==> config.mk <==
export PLATFORM = ihp-sg13g2
export DESIGN_NAME = uart_receiver
export DESIGN_NICKNAME = d
export VERILOG_FILES = /design/src/rtl/uart_pkg.sv /design/src/rtl/sync_fifo.sv /design/src/rtl/uart_receiver.sv
export SDC_FILE = /design/constraint.sdc
export NUM_CORES = 1
export LEC_CHECK = 0
export BUFFER_PORTS_ARGS = -buffer_cell sg13g2_buf_2
export CELL_PAD_IN_SITES_DETAIL_PLACEMENT = 1
export CELL_PAD_IN_SITES_GLOBAL_PLACEMENT = 1
export CORE_MARGIN = 35
export CORE_UTILIZATION = 50
export CTS_CLUSTER_SIZE = 6
export DETAILED_ROUTE_END_ITERATION = 8
export GPL_ROUTABILITY_DRIVEN = 0
export PLACE_DENSITY_LB_ADDON = 0.1
export SLEW_MARGIN = 30
export SYNTH_ARGS = -nofsm -noshare
export SYNTH_HDL_FRONTEND = slang
export SYNTH_SLANG_ARGS = --single-unit
==> constraint.sdc <==
create_clock -name clk -period 3.2 [get_ports clk]
set_input_delay 0.16 -clock clk [delete_from_list [all_inputs] [get_ports clk]]
set_output_delay 0.16 -clock clk [all_outputs]
set_load 0.05 [all_outputs]
==> src/rtl/uart_pkg.sv <==
// Shared UART definitions: receiver/transmitter FSM states, data width and bit-timing helper.
package uart_pkg;

  localparam int DATA_W = 8;

  typedef enum logic [2:0] {
    IDLE,
    START,
    DATA,
    STOP,
    BREAK
  } uart_state_e;

  function automatic int calc_clks_per_bit(input int clk_freq, input int baud);
    return clk_freq / baud;
  endfunction

endpackage

==> src/rtl/sync_fifo.sv <==
// Single-clock FIFO with combinational head output; a push into a full FIFO is dropped
// unless a pop frees a slot in the same cycle.
module sync_fifo #(
  parameter int WIDTH = 8,
  parameter int DEPTH = 4
) (
  input  logic             clk,
  input  logic             rst,
  input  logic             push,
  input  logic [WIDTH-1:0] push_data,
  input  logic             pop,
  output logic [WIDTH-1:0] head_data,
  output logic             full,
  output logic             empty,
  output logic             drop
);

  localparam int PTR_W = (DEPTH > 1) ? $clog2(DEPTH) : 1;
  localparam int CNT_W = $clog2(DEPTH) + 1;

  logic [WIDTH-1:0] mem_q [DEPTH];
  logic [PTR_W-1:0] wr_ptr_q, wr_ptr_d;
  logic [PTR_W-1:0] rd_ptr_q, rd_ptr_d;
  logic [CNT_W-1:0] count_q, count_d;
  logic             do_push, do_pop;

  always_comb begin
    empty    = (count_q == '0);
    full     = (count_q == CNT_W'(DEPTH));
    do_pop   = pop && !empty;
    do_push  = push && (!full || do_pop);
    drop     = push && !do_push;
    wr_ptr_d = wr_ptr_q;
    rd_ptr_d = rd_ptr_q;
    count_d  = count_q;
    // Power-of-two depth lets the pointers wrap by plain overflow.
    if (do_push) wr_ptr_d = wr_ptr_q + PTR_W'(1);
    if (do_pop)  rd_ptr_d = rd_ptr_q + PTR_W'(1);
    if (do_push && !do_pop)      count_d = count_q + CNT_W'(1);
    else if (!do_push && do_pop) count_d = count_q - CNT_W'(1);
  end

  assign head_data = mem_q[rd_ptr_q];

  always_ff @(posedge clk or negedge rst) begin
    if (!rst) begin
      wr_ptr_q <= '0;
      rd_ptr_q <= '0;
      count_q  <= '0;
    end else begin
      wr_ptr_q <= wr_ptr_d;
      rd_ptr_q <= rd_ptr_d;
      count_q  <= count_d;
    end
  end

  always_ff @(posedge clk) begin
    if (do_push) mem_q[wr_ptr_q] <= push_data;
  end

endmodule

==> src/rtl/uart_receiver.sv <==
// 8N1 UART receiver: synchronises the line, samples each bit at its midpoint and queues
// completed bytes in a FIFO presented to the CPU bus as valid/ready.
module uart_receiver
  import uart_pkg::*;
#(
  parameter int CLK_FREQ   = 100_000_000,
  parameter int BAUD       = 115200,
  parameter int FIFO_DEPTH = 4
) (
  input  logic              clk,
  input  logic              rst,
  input  logic              uart_rx,
  output logic [DATA_W-1:0] rx_data,
  output logic              rx_valid,
  input  logic              rx_ready,
  output logic              frame_err,
  output logic              overrun,
  output logic              busy
);

  localparam int CLKS_PER_BIT = calc_clks_per_bit(CLK_FREQ, BAUD);
  localparam int HALF_BIT     = CLKS_PER_BIT / 2;
  localparam int CNT_W        = $clog2(CLKS_PER_BIT);

  uart_state_e       state_q, state_d;
  logic [CNT_W-1:0]  cnt_q, cnt_d;
  logic [2:0]        idx_q, idx_d;
  logic [DATA_W-1:0] shift_q, shift_d;
  logic              rx_meta_q, rx_meta_d;
  logic              rx_s_q, rx_s_d;
  logic              push;
  logic [DATA_W-1:0] head_data;
  logic              fifo_full, fifo_empty, fifo_drop;

  always_comb begin
    rx_meta_d = uart_rx;
    rx_s_d    = rx_meta_q;
    state_d   = state_q;
    cnt_d     = cnt_q + CNT_W'(1);
    idx_d     = idx_q;
    shift_d   = shift_q;
    push      = 1'b0;
    frame_err = 1'b0;
    case (state_q)
      IDLE: begin
        cnt_d = '0;
        if (!rx_s_q) state_d = START;
      end
      START: begin
        // A start bit that is high again at its midpoint was a glitch.
        if (cnt_q == CNT_W'(HALF_BIT - 1)) begin
          cnt_d   = '0;
          idx_d   = '0;
          state_d = rx_s_q ? IDLE : DATA;
        end
      end
      DATA: begin
        if (cnt_q == CNT_W'(CLKS_PER_BIT - 1)) begin
          cnt_d   = '0;
          shift_d = {rx_s_q, shift_q[DATA_W-1:1]};
          idx_d   = idx_q + 3'd1;
          if (idx_q == 3'd7) state_d = STOP;
        end
      end
      STOP: begin
        if (cnt_q == CNT_W'(CLKS_PER_BIT - 1)) begin
          cnt_d = '0;
          if (rx_s_q) begin
            push    = 1'b1;
            state_d = IDLE;
          end else begin
            frame_err = 1'b1;
            state_d   = BREAK;
          end
        end
      end
      BREAK: begin
        // Hold off until the line is released so a stuck-low line yields one error only.
        cnt_d = '0;
        if (rx_s_q) state_d = IDLE;
      end
      default: state_d = IDLE;
    endcase
  end

  always_ff @(posedge clk or negedge rst) begin
    if (!rst) begin
      state_q   <= IDLE;
      cnt_q     <= '0;
      idx_q     <= '0;
      shift_q   <= '0;
      rx_meta_q <= 1'b1;
      rx_s_q    <= 1'b1;
    end else begin
      state_q   <= state_d;
      cnt_q     <= cnt_d;
      idx_q     <= idx_d;
      shift_q   <= shift_d;
      rx_meta_q <= rx_meta_d;
      rx_s_q    <= rx_s_d;
    end
  end

  sync_fifo #(
    .WIDTH (DATA_W),
    .DEPTH (FIFO_DEPTH)
  ) u_fifo (
    .clk       (clk),
    .rst       (rst),
    .push      (push),
    .push_data (shift_d),
    .pop       (rx_ready),
    .head_data (head_data),
    .full      (fifo_full),
    .empty     (fifo_empty),
    .drop      (fifo_drop)
  );

  assign rx_valid = !fifo_empty;
  assign rx_data  = rx_valid ? head_data : '0;
  assign overrun  = fifo_drop;
  assign busy     = (state_q != IDLE);

endmodule

==> results.cfg, run 1 <==
[cts]
clock-root-buffer = buf_4
cts_setup_buffers = 0
cts_sinks = 65
clockBufferDepth = 2
clkLatencyLatePin_ps = 330
numCtsBuffers = 17
cts_tree = built
clk_pin_slew_worst_paths_ps = 30
htreeDepth = 4

[synth]
yosys_warnings = 1
synthDistinctLibCells = 32
synth_seq_cells = 65
syn_area_um2 = 5730
ys_seq_area_share_pct = 55.6
postSynthAreaPerCell_um2 = 18.5
synthCells = 310

[setup_path]
startpoint_type = flop
r2r_start = cnt_q[0]$_DFF_PN0_
end_kind = primary output
path_max_fanout = 8
cp.required_ps = 3040
crit_start = cnt_q[0]$_DFF_PN0_
critical_path_arrival_ps = 1620
rrSetupSlack_ps = 1430
r2r-end = u_fifo.mem_q[1][6]$_DFFE_PP_
critPathKind = reg2out
reg2reg_depth = 7
endpoint = overrun

[global_route]
grt_pass1_vias = 2500
grt_use_total_pct = 4.41
grt_pass1_wl_mm = 15.7
grt_overflow = 0
antenna_found_initial = 0
grt_max_degree = 17

[drt]
wl_metal2_mm = 5.42
antenna_left = 0
num_vias = 2279
avgViaCountPerCell = 5.78
drcViolationCount = 0
dr.first_iter.drc_count = 167
wl_mm = 9.81
drt_pass1_iterations = 4
wl_metal4_um = 71
wl_metal3_mm = 4.32
wl_per_cell_um = 24.9

[run_status]
status = complete, but fails checks
violations = max-fanout violations

[placement]
dp_hpwl_mm = 7.35
io_buffers = 15
placed_cells = 361
placed_area_um2 = 6020
dp_slack_ps = 1470

[sta]
fin_skew_ps = 3.37
setup-tns-final_ps = 0
setup_violations = 0
worst_pin_slew_ps = 434
finalHoldViolCount = 0
fmax_ghz = 0.562
period_minus_slack_ps = 1780
slew_headroom_pct = 82.7
setup_ws_ps = 1420
timing.final.crit_share_pct = 55.6
finalMaxSlewViolations = 0
rsz0062_at_grt = false
drv_fanout = 1

[pwr]
power.total_mw = 2.02
ir_worst_vdd_mv = 2.96
leakage_nw = 271
powerDensity_nw_per_um2 = 311

[floorplan]
dieArea_um2 = 31300
initial_utilization_pct = 52.7
fp.coreArea_um2 = 10900
die-width_um = 177
taps = 0
rows = 27
io_pins = 16
die_h_um = 177

[cells_and_area]
final_common_cell = dfrbpq_1
drive_above_1_share_pct = 8.88
final_cell_mix = 65 x dfrbpq_1, 44 x o21ai_1, 42 x nand2_1
syn_to_final_growth_pct = 13.6
fin_area_um2 = 6510
nFillCells = 696
diodes = 0
instances_no_fill = 394
nets = 385

[hold_path]
hp-class = in2reg
whs_path_depth = 3

[run]
max-cap-violations = 0
==> final cells by class <==
class	count	area [um2]	area share, %
clock buffers	17	392	6.02
clock inverters	15	81.6	1.25
inverters	17	92.5	1.42
multi-input cells	210	2210	34.0
flip-flops and latches	65	3180	48.9
tie cells	32	232	3.57
repair buffers	38	312	4.80
==> flip-flops by register name, summed over array words and instances (netlist names) <==
| name | flops |
|---|---|
| cnt_q | 10 |
| idx_q | 3 |
| rx_meta_q | 1 |
| rx_s_q | 1 |
| shift_q | 8 |
| state_q | 3 |
| u_fifo.count_q | 3 |
| u_fifo.mem_q | 32 |
| u_fifo.rd_ptr_q | 2 |
| u_fifo.wr_ptr_q | 2 |
==> kinds of logic (layout without fill, tap and decap cells) <==
family,count (synthesis),in the layout,share of synthesized area (%)
simple gates,123,123,18.8
flops,65,65,55.6
compound gates,62,62,10.0
buf+inv,34,87,5.64
xor+xnor,14,14,3.55
mux,11,11,6.27
other cells,1,32,0.127
==> report_power, final <==
group / switching (mW) / internal (mW)
sequential: 0.0365 / 1.16
clock: 0.245 / 0.390
combinational: 0.0691 / 0.118
==> what timing repair did <==
action	in CTS	in global routing
hold buffers	1	0
endpoints found under the hold margin	1	0
resized for setup	0	0
==> per-layer routing <==
metal / global-route usage (%) / up-vias / share of wire (%)
Metal1: - / 1238 / -
Metal2: 10.8 / 1026 / 55
Metal3: 7.23 / 15 / 44
Metal4: 0 / 0 / 0.72
Metal5: 0 / - / 0
==> worst min-delay path by stage <==
| stage | startpoint | endpoint | slack [ps] |
|---|---|---|---|
| 2_1_floorplan | rx_meta_q$_DFF_PN1_ | rx_s_q$_DFF_PN1_ | 180 |
| 3_3_place_gp | rx_meta_q$_DFF_PN1_ | rx_s_q$_DFF_PN1_ | 190 |
| 3_5_place_dp | rx_meta_q$_DFF_PN1_ | rx_s_q$_DFF_PN1_ | 190 |
| 4_1_cts | rx_ready | u_fifo.rd_ptr_q[0]$_DFFE_PN0P_ | 30 |
| 5_1_grt | rx_ready | u_fifo.rd_ptr_q[0]$_DFFE_PN0P_ | 30 |
| 6_report | rx_ready | u_fifo.rd_ptr_q[1]$_DFFE_PN0P_ | 40 |
==> Yosys cell counts (all sizes together) <==
cell    instances  share of area, %
dfrbpq         65                56
or2             1              0.16
mux2            3              0.95
nand2          42               5.3
xnor2          11               2.8
a21oi          14               2.2
a21o            1              0.22
and4            3              0.79
nand2b          5              0.79
buf            17               4.0
a221oi          1              0.25
a22oi           2              0.38
nor3            8               1.4
inv            17               1.6
tiehi           1              0.13
nand4           4              0.76
nor2           20               2.5
nand3b          6               1.3
mux4            8               5.3
and2           11               1.7
o21ai          44               7.0
and3            1              0.22
nor2b          10               1.6
xor2            3              0.76
nor4            2              0.57
nand3          10               1.6
==> worst max-delay path, stage by stage (launching register included) <==
cell and delay (ps):
dfrbpq_1 250, nand4_1 150, nor4_2 280, nand3_1 180, buf_1 190, nor2_1 80, buf_2 160
==> per-stage QoR <==
step | util, % | hold slack, ps
after detailed placement | 55.3 | 194
after global routing | 59.8 | 33.3
after global placement | 55.3 | 186
after CTS | 59.8 | 33.6
after floorplan | - | 184
final | 59.8 | 44.0
Note: power is estimated with default switching activity, not from simulation.
==> run 2: changes to the inputs <==
ABC_AREA = 1   (was default)
CORE_UTILIZATION = 43   (was 50)
clock period = 1.6 ns   (was 3.2 ns; I/O delays follow)
==> run 2 against run 1 <==
Compared with the run above:
- core utilization decreased by 7.6 points
- final area up 7.1%
- die area up 13%
- clock power up 100%
- sequential share of layout area down 3.2 points
- count of clock-buffer cells in the layout unchanged
- largest cell class unchanged
- combinational power increased to 6.5 times the previous value
- the flow still finishes with violations (max-fanout violations)
- flip-flop and latch count stayed put
- synthesized cell count rose by 34%
- sequential power is 100% higher
==> results.cfg, run 2 <==
[setup_path]
critPathKind = reg2out
critical_path_arrival_ps = 1370
end_kind = primary output
cp.required_ps = 1520
path_max_fanout = 7
startpoint_type = flop

[drt]
avgViaCountPerCell = 5.42
num_vias = 2773
antenna_left = 0
wl_metal2_mm = 5.84
drcViolationCount = 0
wl_mm = 11.5
wl_per_cell_um = 22.4
wl_metal3_mm = 5.53
wl_metal4_um = 115
dr.first_iter.drc_count = 106
drt_pass1_iterations = 4

[floorplan]
rows = 30
fp.coreArea_um2 = 13300
die-width_um = 188
taps = 0
initial_utilization_pct = 44.8
dieArea_um2 = 35300
die_h_um = 188
io_pins = 16

[sta]
timing.final.crit_share_pct = 90.9
period_minus_slack_ps = 1450
setup-tns-final_ps = 0
fin_skew_ps = 2.72
drv_fanout = 1
setup_ws_ps = 146
finalMaxSlewViolations = 0
slew_headroom_pct = 86.4
worst_pin_slew_ps = 340
fmax_ghz = 0.688
setup_violations = 0
finalHoldViolCount = 0
rsz0062_at_grt = false

[cts]
numCtsBuffers = 17
cts_sinks = 65
clock-root-buffer = buf_4
clockBufferDepth = 2
clk_pin_slew_worst_paths_ps = 30
cts_tree = built
htreeDepth = 4
post_cts_resized = 0
clkLatencyLatePin_ps = 330

[placement]
dp_slack_ps = 218
placed_area_um2 = 6430
dp_hpwl_mm = 8.89
placed_cells = 475
io_buffers = 15

[synth]
postSynthAreaPerCell_um2 = 14.4
yosysTopAreaCell = dfrbpq_1
synth_flop_cell = dfrbpq_1
syn_area_um2 = 5980
yosysMostFrequentCell = nand2_1
synth_top_area_share_pct = 53.3
synthDistinctLibCells = 28
synth_seq_cells = 65
ys_seq_area_share_pct = 53.3
netlist_top_cells_area = dfrbpq_1 53%, nand2_1 17%, inv_1 4.1%, nor2_1 3.9%, a21oi_1 3.5%
yosys_warnings = 1
synthCells = 416
synthTopCellsByCount = 137 x nand2_1, 65 x dfrbpq_1, 45 x inv_1

[global_route]
grt_max_degree = 17
grt_use_total_pct = 4.55
antenna_found_initial = 0
grt_overflow = 0
grt_pass1_vias = 2977
grt_pass1_wl_mm = 18.7

[run_status]
violations = max-fanout violations
status = complete, but fails checks

[cells_and_area]
instances_no_fill = 512
diodes = 0
top_register = u_fifo.mem_q
fin_area_um2 = 6970
largestRegisters = u_fifo.mem_q (32), cnt_q (10), shift_q (8)
largest_reg_flops = 32
post-route-util_pct = 52.2
syn_to_final_growth_pct = 16.5
drive_above_1_share_pct = 9.57
final_cell_mix = 137 x nand2_1, 65 x dfrbpq_1, 60 x inv_1
final_common_cell = nand2_1
nets = 503
nFillCells = 971

[run]
max-cap-violations = 0

[pwr]
ir_worst_vdd_mv = 11.8
leakage_nw = 373
powerDensity_nw_per_um2 = 709

[hold_path]
hp-class = in2reg
[run 2: changes by cell type after synthesis, moves of 6 or more]
| cell | previous run | this run |
|---|---|---|
| o21ai_1 | 44 | 20 |
| inv_1 | 17 | 45 |
| nand3_1 | 10 | 23 |
| and2_1 | 11 | 3 |
| nor2_1 | 20 | 32 |
| a21oi_1 | 14 | 23 |
| xnor2_1 | 11 | 4 |
| nand3b_1 | 6 | 0 |
| nand2b_1 | 5 | 18 |
| nand2_1 | 42 | 137 |
| mux4_1 | 8 | 0 |
[run 2: cell type report]
cell class	instances	area, um2	share of cell area, %
tie cells	32	232	3.33
inverters	51	303	4.35
multi-input cells	293	2420	34.8
clock buffers	17	392	5.62
repair buffers	39	352	5.05
flip-flops and latches	65	3180	45.7
clock inverters	15	81.6	1.17
[run 2: power breakdown]
part / internal, mW / switching [mW]
Combinational: 0.354 / 0.854
Clock: 0.781 / 0.498
Sequential: 2.38 / 0.0735
Total: 3.51 / 1.43
[run 2: logic make-up (layout without fill, tap and decap cells)]
family / Yosys count / count (layout) / share of synthesized area, %
AOI/OAI and AO/OA: 45 / 45 / 6.92
xor gates and xnor gates: 5 / 5 / 1.21
buffers and inverters: 57 / 122 / 6.10
DFF: 65 / 65 / 53.3
other: 1 / 32 / 0.121
and+or+nand+nor: 243 / 243 / 32.4
[run 2: path summary, 6_finish.rpt]
path / startpoint / end / slack, ps / cells past startpoint
setup / recovery: u_fifo.rd_ptr_q[1]$_DFFE_PN0P_ / rx_data[2] / 150 / 6
hold / removal: rx_ready / u_fifo.rd_ptr_q[0]$_DFFE_PN0P_ / 10 / 3
setup reg to reg: state_q[2]$_DFFE_PN0P_ / u_fifo.mem_q[1][2]$_DFFE_PP_ / 230 / 9
hold reg to reg: rx_meta_q$_DFF_PN1_ / rx_s_q$_DFF_PN1_ / 200 / 0
max in group asynchronous: rst / rx_s_q$_DFF_PN1_ / 850 / 4
min in group asynchronous: rst / cnt_q[7]$_DFF_PN0_ / 350 / 2
[run 2: through the flow]
step                hold WS [ps]  total power [mW]
finish                      14.1              4.94
global route                1.49              5.20
CTS                        0.683              4.98
detailed placement           186              3.69
global placement             190              3.67
floorplan                    131              3.31
[run 2: routing by layer]
layer	up-vias	track usage, %	part of all wire [%]
Metal5	-	0	0
Metal3	29	7.89	48
Metal1	1506	-	-
Metal4	0	0	1.0
Metal2	1238	10.6	51
[run 2: worst max-delay path: stages (launching register included)]
cell	delay [ps]
dfrbpq_1	170
inv_1	120
buf_1	190
buf_1	170
nand3_1	130
a21oi_1	100
buf_2	160
[run 2: timing repair]
| item | CTS | global route |
|---|---|---|
| endpoints found under the setup margin | 0 | 1 |
| hold buffers | 2 | 0 |
| setup buffers | 0 | 3 |
| endpoints found under the hold margin | 3 | 0 |
==> run 3: changes to the inputs <==
CORE_UTILIZATION = 30   (was 43)
SYNTH_HIERARCHICAL = 1   (was default)
==> run 3 against run 2 <==
Compared with the run above:
- the run still ends with max-fanout violations unresolved
- clock power rose by 69%
- critical path depth is 3 higher
- final cell count down 6.3%
- total power grew 17%
- maximum frequency down 1.3%
- hold slack better by 5.6 ps
- non-clock buffer count grew 4
- largest power group unchanged
- highest routed layer unchanged
==> results.cfg, run 3 <==
[drt]
drt_pass1_iterations = 4
wl_metal3_mm = 5.42
wl_mm = 11.1
dr.first_iter.drc_count = 100
antenna_left = 0
wl_metal2_mm = 5.66
num_vias = 2575
drcViolationCount = 0
wl_per_cell_um = 23.1
avgViaCountPerCell = 5.36
wl_metal4_um = 26

[cells_and_area]
nets = 471
final_common_cell = nand2_1
largest_reg_flops = 32
nFillCells = 1376
fin_area_um2 = 7160
top_register = u_fifo/mem_q
instances_no_fill = 480
largestRegisters = u_fifo/mem_q (32), cnt_q (10), shift_q (8)
syn_to_final_growth_pct = 21.0
diodes = 0
drive_above_1_share_pct = 13.8
post-route-util_pct = 37.5
final_cell_mix = 83 x nand2_1, 65 x dfrbpq_1, 59 x inv_1

[pwr]
leakage_nw = 737
ir_worst_vdd_mv = 11.3
powerDensity_nw_per_um2 = 810

[hold_path]
hp-class = in2reg

[global_route]
grt_pass1_wl_mm = 18.0
grt_use_total_pct = 3.54
grt_overflow = 0
antenna_found_initial = 0
grt_pass1_vias = 2904
grt_max_degree = 17

[setup_path]
cp.required_ps = 1520
startpoint_type = flop
critPathKind = reg2out
critical_path_arrival_ps = 1390
path_max_fanout = 4
end_kind = primary output

[placement]
dp_hpwl_mm = 8.51
placed_cells = 445
placed_area_um2 = 6280
io_buffers = 15

[sta]
setup-tns-final_ps = 0
fin_skew_ps = 3.34
setup_violations = 0
period_minus_slack_ps = 1470
timing.final.crit_share_pct = 92.1
finalHoldViolCount = 0
rsz0062_at_grt = true
finalMaxSlewViolations = 0
hold_slack_ps = 19.7
worst_pin_slew_ps = 266
slew_headroom_pct = 89.4
drv_fanout = 1
fmax_ghz = 0.679

[cts]
clk_pin_slew_worst_paths_ps = 30
cts_tree = built
cts_sinks = 65
clock-root-buffer = buf_8
numCtsBuffers = 17
clkLatencyLatePin_ps = 290
htreeDepth = 4
clockBufferDepth = 2

[run]
max-cap-violations = 0

[synth]
syn_area_um2 = 5920
yosys_warnings = 4
synthCells = 387
postSynthAreaPerCell_um2 = 15.3

[floorplan]
fp.coreArea_um2 = 19100
initial_utilization_pct = 31.0
die-width_um = 210
dieArea_um2 = 44300
io_pins = 16
taps = 0
rows = 36
die_h_um = 210

[run_status]
violations = max-fanout violations
status = complete, but fails checks
[run 3: cell types whose count changed in the layout (fill, tap and decap cells not counted), moves of 4 or more]
cell      before  now
nand2_1      137   83
o21ai_1       20   41
nand2b_1      18    1
xnor2_1        4    9
nand3_1       23   19
a21oi_1       23   28
nor2_2         1    8
buf_8         17    1
nor2b_1        5   12
nor2_1        32   22
buf_16         0   16
a22oi_1        1    8
buf_2         15   19
nand2_2        5   14
[run 3: cell type report]
| class | instances | area (um2) | share of cell area (%) |
|---|---|---|---|
| Clock buffer | 17 | 749 | 10.5 |
| Clock inverter | 15 | 81.6 | 1.14 |
| Inverter | 51 | 298 | 4.16 |
| Multi-Input combinational cell | 257 | 2260 | 31.6 |
| Sequential cell | 65 | 3180 | 44.5 |
| Tie cell | 32 | 232 | 3.24 |
| Timing Repair Buffer | 43 | 356 | 4.97 |
[run 3: stage by stage]
step | worst slack (ps) | power, mW
global placement | 166 | 3.69
global route | -11.8 | 6.10
CTS | 76.9 | 5.88
detailed placement | 18.2 | 3.69
floorplan | 171 | 3.30
finish | 127 | 5.80
[run 3: per-layer routing]
metal	part of all wire [%]	up-vias	track usage, %
Metal5	0	-	0
Metal4	0.23	0	0
Metal3	49	4	6.41
Metal2	51	1133	7.86
Metal1	-	1438	-
[run 3: timing repair]
item,CTS,global route
endpoints found under the hold margin,1,0
hold buffers,1,0
pin swaps,0,1
setup buffers,0,2
endpoints found under the setup margin,4,11
resized for setup,1,3
[run 3: worst paths after layout]
path                                      from                             end  slack (ps)  depth (start not counted)
min reg2reg                rx_meta_q$_DFF_PN1_                rx_s_q$_DFF_PN1_         200                          0
max reg2reg                 cnt_q[7]$_DFF_PN0_   u_fifo/count_q[1]$_DFFE_PN0P_         160                         12
min                                   rx_ready  u_fifo/rd_ptr_q[0]$_DFFE_PN0P_          20                          3
max                         cnt_q[7]$_DFF_PN0_                         overrun         130                          9
max in group asynchronous                  rst              cnt_q[8]$_DFF_PN0_        1150                          3
min in group asynchronous                  rst            shift_q[6]$_DFF_PN0_          30                          1
[run 3: report_power, final]
part,internal [mW],switching [mW]
Combinational,0.354,0.814
Sequential,2.37,0.0985
Clock,1.52,0.634
[run 3: critical path, cell delays in order, from the launching register on]
cell and delay (ps):
dfrbpq_1 220, inv_4 40, nand2_1 60, nor2_2 70, nand3_1 120, nor4_2 170
buf_1 130, inv_1 50, nor2_1 70, buf_2 170
